[config.mk]
export PLATFORM = asap7
export DESIGN_NAME = dmem_arbiter
export DESIGN_NICKNAME = d
export VERILOG_FILES = /design/src/rtl/dmem_arbiter_pkg.sv /design/src/rtl/dmem_rr_pick.sv /design/src/rtl/dmem_arbiter.sv
export SDC_FILE = /design/constraint.sdc
export NUM_CORES = 1
export LEC_CHECK = 0
export BUFFER_PORTS_ARGS = -buffer_cell BUFx2_ASAP7_75t_R
export CORE_MARGIN = 0.5
export CORE_UTILIZATION = 30
export CORNER = TC
export CTS_CLUSTER_SIZE = 20
export DETAILED_ROUTE_END_ITERATION = 10
export SYNTH_ARGS = -nofsm -noshare
export SYNTH_HDL_FRONTEND = slang
export SYNTH_SLANG_ARGS = --single-unit
[constraint.sdc]
# times in ps, capacitances in fF
create_clock -name clk -period 600 [get_ports clk]
set_clock_uncertainty 20 [all_clocks]
set_input_delay 0 -clock clk [delete_from_list [all_inputs] [get_ports clk]]
set_output_delay 0 -clock clk [all_outputs]
set_load 1 [all_outputs]
[src/rtl/dmem_arbiter_pkg.sv]
// Shared definitions for the data-memory arbiter: access width codes,
// default memory capacity and FSM state encodings.
package dmem_arbiter_pkg;

    localparam logic [1:0] BYTE      = 2'b00;
    localparam logic [1:0] HALF      = 2'b01;
    localparam logic [1:0] WORD      = 2'b10;
    localparam logic [1:0] ILLEGAL_W = 2'b11;

    localparam int DATA_MEM_SIZE = 1024;

    typedef enum logic [1:0] {
        IDLE   = 2'd0,
        ACCESS = 2'd1,
        RESP   = 2'd2
    } state_e;

    // Number of bytes touched by an access of the given width code.
    // The illegal code is reported as 4 so the range check stays conservative.
    function automatic logic [2:0] width_bytes(input logic [1:0] w);
        case (w)
            BYTE:    width_bytes = 3'd1;
            HALF:    width_bytes = 3'd2;
            default: width_bytes = 3'd4;
        endcase
    endfunction

endpackage

[src/rtl/dmem_rr_pick.sv]
// Two-way round-robin select: on a tie the port not granted last wins,
// otherwise the sole requester wins.
module dmem_rr_pick (
    input  logic i_req0,
    input  logic i_req1,
    input  logic i_last_grant,
    output logic o_valid,
    output logic o_grant
);

    assign o_valid = i_req0 | i_req1;
    assign o_grant = (i_req0 & i_req1) ? ~i_last_grant : i_req1;

endmodule

[src/rtl/dmem_arbiter.sv]
// Arbitrates the core LSU (port 0) and the debug/loader (port 1) onto a
// single data memory. Each transaction is IDLE -> ACCESS -> RESP; illegal
// commands skip ACCESS and answer with err and no memory strobe.
module dmem_arbiter
    import dmem_arbiter_pkg::*;
#(
    parameter int ADDR_WIDTH = 32,
    parameter int MEM_SIZE   = DATA_MEM_SIZE
) (
    input  logic                  clk,
    input  logic                  reset,
    input  logic                  req0,
    input  logic                  req1,
    input  logic                  we0,
    input  logic                  we1,
    input  logic [1:0]            width0,
    input  logic [1:0]            width1,
    input  logic                  sext0,
    input  logic                  sext1,
    input  logic [ADDR_WIDTH-1:0] addr0,
    input  logic [ADDR_WIDTH-1:0] addr1,
    input  logic [31:0]           wdata0,
    input  logic [31:0]           wdata1,
    output logic                  ack0,
    output logic                  ack1,
    output logic                  err,
    output logic [31:0]           rdata,
    output logic                  MemWrite,
    output logic                  MemRead,
    output logic                  SignExtend,
    output logic [1:0]            MemWidth,
    output logic [ADDR_WIDTH-1:0] WriteAddress,
    output logic [ADDR_WIDTH-1:0] Address1,
    output logic [31:0]           WriteData,
    input  logic [31:0]           ReadData1
);

    // One extra bit so addr + bytes cannot wrap before the range compare.
    localparam int AW1 = ADDR_WIDTH + 1;

    state_e                r_state;
    state_e                w_next;
    logic                  r_last_grant;
    logic                  r_grant;
    logic                  r_we;
    logic [1:0]            r_width;
    logic                  r_sext;
    logic [ADDR_WIDTH-1:0] r_addr;
    logic [31:0]           r_wdata;
    logic                  r_err;
    logic [31:0]           r_rdata;

    logic                  w_valid;
    logic                  w_pick;
    logic                  w_we;
    logic [1:0]            w_width;
    logic                  w_sext;
    logic [ADDR_WIDTH-1:0] w_addr;
    logic [31:0]           w_wdata;
    logic [AW1-1:0]        w_end;
    logic                  w_misaligned;
    logic                  w_illegal;
    logic                  w_latch;

    dmem_rr_pick u_pick (
        .i_req0       (req0),
        .i_req1       (req1),
        .i_last_grant (r_last_grant),
        .o_valid      (w_valid),
        .o_grant      (w_pick)
    );

    // Winner's command, selected ahead of the latch.
    assign w_we    = w_pick ? we1    : we0;
    assign w_width = w_pick ? width1 : width0;
    assign w_sext  = w_pick ? sext1  : sext0;
    assign w_addr  = w_pick ? addr1  : addr0;
    assign w_wdata = w_pick ? wdata1 : wdata0;

    assign w_end        = {1'b0, w_addr} + AW1'(width_bytes(w_width));
    assign w_misaligned = ((w_width == HALF) && w_addr[0]) ||
                          ((w_width == WORD) && (w_addr[1:0] != 2'b00));
    assign w_illegal    = (w_width == ILLEGAL_W) || w_misaligned ||
                          (w_end > AW1'(MEM_SIZE));

    assign w_latch = (r_state == IDLE) && w_valid;

    assign err   = r_err;
    assign rdata = r_rdata;

    // State register.
    always_ff @(posedge clk) begin
        if (reset) r_state <= IDLE;
        else       r_state <= w_next;
    end

    // Next state: illegal commands jump straight to RESP.
    always_comb begin
        w_next = r_state;
        case (r_state)
            IDLE:    if (w_valid) w_next = w_illegal ? RESP : ACCESS;
            ACCESS:  w_next = RESP;
            RESP:    w_next = IDLE;
            default: w_next = IDLE;
        endcase
    end

    // Memory strobes only in ACCESS; ack only in RESP, masked by reset so a
    // reset landing in RESP never shows an ack.
    always_comb begin
        MemWrite     = 1'b0;
        MemRead      = 1'b0;
        SignExtend   = 1'b0;
        MemWidth     = 2'b00;
        WriteAddress = '0;
        Address1     = '0;
        WriteData    = '0;
        ack0         = 1'b0;
        ack1         = 1'b0;
        case (r_state)
            ACCESS: begin
                MemWrite     = r_we;
                MemRead      = ~r_we;
                SignExtend   = r_sext;
                MemWidth     = r_width;
                WriteAddress = r_addr;
                Address1     = r_addr;
                WriteData    = r_wdata;
            end
            RESP: begin
                ack0 = ~reset & ~r_grant;
                ack1 = ~reset &  r_grant;
            end
            default: ;
        endcase
    end

    // Command latch at grant time and read-data capture at the end of ACCESS.
    always_ff @(posedge clk) begin
        if (reset) begin
            r_last_grant <= 1'b1;
            r_grant      <= 1'b0;
            r_we         <= 1'b0;
            r_width      <= 2'b00;
            r_sext       <= 1'b0;
            r_addr       <= '0;
            r_wdata      <= '0;
            r_err        <= 1'b0;
            r_rdata      <= '0;
        end else begin
            if (w_latch) begin
                r_grant      <= w_pick;
                r_last_grant <= w_pick;
                r_we         <= w_we;
                r_width      <= w_width;
                r_sext       <= w_sext;
                r_addr       <= w_addr;
                r_wdata      <= w_wdata;
                r_err        <= w_illegal;
                r_rdata      <= '0;
            end
            if (r_state == ACCESS) r_rdata <= r_we ? 32'h0 : ReadData1;
        end
    end

endmodule

=== Word-level counts from Yosys, hierarchy flattened ===
Cells that the tools add are included.

* Bits in registers: 105
* Logic and storage cells: 57
* Input bits: 172

* Reduce and logical (&&, ||, !) cells: 10
* Add/sub/neg operators: 1
* $lt $le $gt $ge: 1
* Bitwise operators: 8
* Muxes and demuxes: 21
* Eq/ne operators: 6

{| class="wikitable"
|+ Operator list
! operator !! number
|-
| two-way mux 32 bit || 7
|-
| adder 32 x 3 -> 33 bit || 1
|-
| greater-than comparator 33 x 11 -> 1 bit, second input constant || 1
|-
| two-way mux 1 bit || 8
|-
| two-way mux 2 bit || 4
|-
| == test 2 bit, second input constant || 3
|-
| one-hot mux 3 bit (2 select lines) || 1
|-
| == test 2 x 1 -> 1 bit, second input constant || 2
|-
| logical NOT 2 bit || 2
|-
| inverter 1 bit || 4
|-
| one-hot mux 2 bit (2 select lines) || 1
|-
| nonzero test 2 bit || 2
|-
| AND 1 bit || 3
|-
| logical AND 1 bit || 3
|-
| logical OR 1 bit || 3
|-
| != test 2 bit, second input constant || 1
|-
| OR 1 bit || 1
|}

=== Logic depth before layout (Yosys ltp) ===
* Depth after elaboration: 11
* Gate-level depth with buffers: 18

=== Cells and area by module ===
Synthesis repeated with hierarchy kept, for this count alone.

* Cell total of the unflattened synthesis: 794
* Area total of the unflattened synthesis: 94.522 um^2

{| class="wikitable"
|+ Modules (own cells, without submodules)
! module !! area each (um^2) !! seq. area each (um^2) !! cells an instance !! times used
|-
| dmem_arbiter || 94.260 || 30.618 || 791 || 1
|-
| dmem_rr_pick || 0.262 || 0.000 || 3 || 1
|}

=== Worst setup path after synthesis ===
Ideal clock, no wire load.

* Path kind: register to register
* Start point: reg r_last_grant
* End point: reg r_state[0]
* Period minus slack after synthesis: 616.1 ps
* Buffers on the path: 5
* Stages on the path, launching flop included: 18
* Library setup time: 20.9 ps
* Data arrival time: 575.1 ps
* Setup slack: -16.1 ps
* Cell sequence: DFFHQNx1 > OAI21x1 > BUFx6f > BUFx3 > BUFx2 > BUFx2 > AOI21x1 > FAx1 > AND3x1 > OA211x2 > AO21x1 > AND3x1 > BUFx6f > AND3x1 > OA211x2 > AND4x1 > AND4x1 > AND5x1

* Word-level cells in the longest chain between the ends: 11
* Elaborated cells between the ends (all ways): 20

{| class="wikitable"
|+ RTL lines
! what !! RTL line !! source
|-
| start, declared || dmem_arbiter.sv:43 || <nowiki>logic r_last_grant;</nowiki>
|-
| start signal, assigned || dmem_arbiter.sv:153 || <nowiki>r_last_grant <= w_pick;</nowiki>
|-
| inverter 1 bit (*) || dmem_rr_pick.sv:12 || <nowiki>assign o_grant = (i_req0 & i_req1) ? ~i_last_grant : i_req1;</nowiki>
|-
| two-way mux 1 bit (*) || dmem_rr_pick.sv:12 ||
|-
| two-way mux 2 bit or two-way mux 32 bit (tied branches) || dmem_arbiter.sv:75, dmem_arbiter.sv:77 ||
|-
| == test 2 x 1 -> 1 bit (tied with other cells) || dmem_arbiter_pkg.sv:21, dmem_arbiter.sv:81 ||
|-
| one-hot mux 3 bit (2 select lines) (tied with other cells) || dmem_arbiter_pkg.sv:21 || <nowiki>case (w)</nowiki>
|-
| adder 32 x 3 -> 33 bit or logical OR 1 bit (tied branches) || dmem_arbiter.sv:80, dmem_arbiter.sv:81 ||
|-
| greater-than comparator 33 x 11 -> 1 bit or logical OR 1 bit (tied branches) || dmem_arbiter.sv:84, dmem_arbiter.sv:83 ||
|-
| logical OR 1 bit (*) || dmem_arbiter.sv:83 || <nowiki>assign w_illegal = (w_width == ILLEGAL_W) || w_misaligned ||</nowiki>
|-
| two-way mux 2 bit (*) (2 in a row) || dmem_arbiter.sv:101 || <nowiki>IDLE: if (w_valid) w_next = w_illegal ? RESP : ACCESS;</nowiki>
|-
| one-hot mux 2 bit (2 select lines) (*) || dmem_arbiter.sv:100 || <nowiki>case (r_state)</nowiki>
|-
| end signal, assigned || dmem_arbiter.sv:94 || <nowiki>else r_state <= w_next;</nowiki>
|-
| end, declared || dmem_arbiter.sv:41 || <nowiki>state_e r_state;</nowiki>
|}

Mark *: on every way between the ends. The rest lies on a longest branch, timed or not. The select of a mux whose other input is x is not followed.
A chain may end at the register's enable or synchronous reset.

=== Final worst setup path ===
Ends and elaborated chain as after synthesis.

==> out/metrics.yaml <==
sta:
  relSlewSlack_pct: 25.4
  rsz0062_at_grt: "false"
  setup_viol: 0
  finalCritPeriodShare_pct: 96.7
  fmax_mhz: 1720
  period_minus_slack_ps: 580
  hold_violations: 0
  setup-tns-final_ps: 0
  worstMarginPinSlew_ps: 239
  slew_viol_final: 0
yosys:
  yosys.cell_count.top_type: "AND2x2"
  seq_area_frac_synth_pct: 28.7
  synth_cell_types: 38
  avgSynthCellArea_um2: 0.118
  yosysWarnings: 1
  synth_nets: 1075
  synth_ff_type: "DFFHQNx1"
  synth_area_um2: 107
  synth_comb_area_leader: "simple AND/OR/NAND/NOR gates"
  yosysTopAreaCell: "DFFHQNx1"
  netlist_top_cells_area: "DFFHQNx1 (29%), OA211x2 (12%), AND2x2 (9.5%)"
  ys_top_cells_by_count: "AND2x2 (116), OA211x2 (106), DFFHQNx1 (105)"
  synth-simple-area-share_pct: 30.2
  ys_ff_latch: 105
  syn_inst: 902
  synth_top_area_share_pct: 28.7
  synth_xor_area_share_pct: 2.11
  synthAdderAreaFrac_pct: 0.192
  synth-compound-area-share_pct: 29.2
  async_flop_share_pct: 0
clock_tree:
  cts-buffers-inserted: 9
  cts_tree: "built"
  clk_latency_ps: 70
  clockBufferDepth: 2
  h-tree-depth: 3
  post_cts.repair.setup_buffers: 0
  clock_sinks: 105
  clkSlewWorstSetupHoldPaths_ps: 37
  clock-root-buffer: "BUFx4"
power_and_ir_drop:
  peakVddDrop_uv: 1530
  pwr-share-clk_pct: 24.1
  p_seq_share_pct: 42.7
  combPwrFrac_pct: 33.2
  p_int_mw: 0.378
  power_mw: 0.553
  power.leakage_nw: 148
  p_sw_mw: 0.174
  power_density_nw_per_um2: 3540
  switching_share_pct: 31.5
global_route:
  grt_max_degree: 87
  first_global_vias: 9924
  grt_usage_pct: 9.52
  gr-total-overflow: 0
  grt_pass1_wl_mm: 4.82
routing:
  wl_per_cell_um: 1.98
  drc: 0
  drt-pass1-iter-count: 4
  drt_iter0_drc: 246
  vias: 11000
  avgViaCountPerCell: 6.69
  antenna_left: 0
  drt-total-wl_mm: 3.27
worst_setup_path:
  cp-start-kind: "flop"
  worstSetupEndpointType: "flop"
  critPathRequiredTime_ps: 635
  cp.arrival_ps: 616
  crit_type: "flop to flop"
  slowest_stage: "BUFx3"
  critPathMaxStageDelay_ps: 100
  critPathMaxFanout: 86
  path_cells: "OAI21x1, BUFx3, AO21x1, AND4x2, NAND2x1, OAI21x1, AND5x1, AND4x1, AND5x1"
placement:
  dp_hpwl_mm: 2.21
  numPlacedInstances: 1258
  place_congestion: 0.580
  io_buffers: 307
final_layout:
  layoutNonFillerInstCount: 1651
  num-fill-cells: 1777
  syn_to_final_growth_pct: 46.7
  diodes: 0
  final_nets: 1681
  drive_above_1_share_pct: 65.5
die:
  dieArea_um2: 394
  start_util_pct: 30.4
  rows: 69
  core_um2: 350
  die_h_um: 19.8
  io_pins: 308
  die_x_um: 19.8
job:
  drv_cap: 0
hold_path:
  hp-class: "primary input to flop"
status:
  outcome: "finished, final reports clean"
## metrics by stage
step | utilization [%] | area, µm² | setup slack (ps) | hold WS [ps]
3_3_place_gp | 36.2 | 127 | 22.8 | 12.3
6_report | 44.7 | 156 | 19.6 | 2.67
4_1_cts | 42.2 | 148 | 11.9 | -45.0
5_1_grt | 44.7 | 156 | 9.66 | 0.271
2_1_floorplan | - | 107 | 3.66 | -24.3
3_5_place_dp | 36.2 | 127 | 16.3 | 12.1
## area by class of cell
cell class,instances,area [µm²],share of cell area [%]
tap,138,4.02,2.57
timing repair buffer,701,51.6,33.0
inverter,45,2.00,1.28
clock inverter,6,0.889,0.569
sequential,105,30.6,19.6
multi-input combinational,646,65.8,42.1
clock buffer,10,1.36,0.867
## worst paths after layout
kind	to	from	slack (ps)	cells past startpoint
max reg2reg	r_state[0]	r_last_grant	20	9
max	r_state[0]	r_last_grant	20	9
min	r_addr[20]	addr1[20]	3	5
min reg2reg	err	err	42	1
## registers in the layout, summed over array words and instances (netlist names)
name / cells
r_addr: 32
r_wdata: 32
r_we: 1
rdata: 32
r_grant: 1
r_width: 2
err: 1
r_last_grant: 1
r_sext: 1
r_state: 2
## worst max-delay path, delay by kind of cell, from the launching register on
family          cells  cell delay, ps
flops               1              84
buf+inv             1             100
compound gates      3             131
simple gates        5             199
## layer usage
| layer | global-route usage (%) | routed length, µm | vias up |
|---|---|---|---|
| M3 | 18.3 | 1500 | 806 |
| M7 | 0 | 0 | - |
| M4 | 2.64 | 392 | 155 |
| M5 | 2.35 | 107 | 0 |
| M6 | 0 | 0 | 0 |
| M1 | - | - | 4375 |
| M2 | 23.2 | 1270 | 5708 |
## power by group through the flow
stage / registers, mW / clock network, mW / logic (mW)
2_1_floorplan: 0.244 / 0 / 0.108
3_3_place_gp: 0.245 / 0 / 0.139
3_5_place_dp: 0.245 / 0 / 0.139
4_1_cts: 0.236 / 0.137 / 0.166
5_1_grt: 0.237 / 0.142 / 0.192
6_report: 0.236 / 0.133 / 0.183
## cells in the final DEF, fill, tap and decap left out, drive strengths merged, types with 7 or more instances in the layout
| cell type | instances |
|---|---|
| AOI21 | 18 |
| OA21 | 7 |
| NAND2 | 75 |
| INV | 50 |
| AND3 | 33 |
| OA211 | 106 |
| OAI21 | 7 |
| OR2 | 9 |
| AO32 | 36 |
| XNOR2 | 14 |
| NOR2 | 73 |
| AND5 | 10 |
| AND4 | 22 |
| BUF | 711 |
| DFFHQN | 105 |
| AO21 | 90 |
| AND2 | 117 |
## kinds of logic after synthesis
group | Yosys count
AO/OA/AOI/OAI | 282
XOR/XNOR | 14
adder cells (fa/ha/maj) | 1
buffers and inverters | 151
flip-flops | 105
AND/OR/NAND/NOR | 349
## repair_timing
action / 4_1_cts / 5_1_grt
hold buffers: 258 / 119
gates resized for setup: 0 / 2
endpoints found under the hold margin: 105 / 41
endpoints found under the setup margin: 0 / 3
Power figures use the tool's default switching activity.
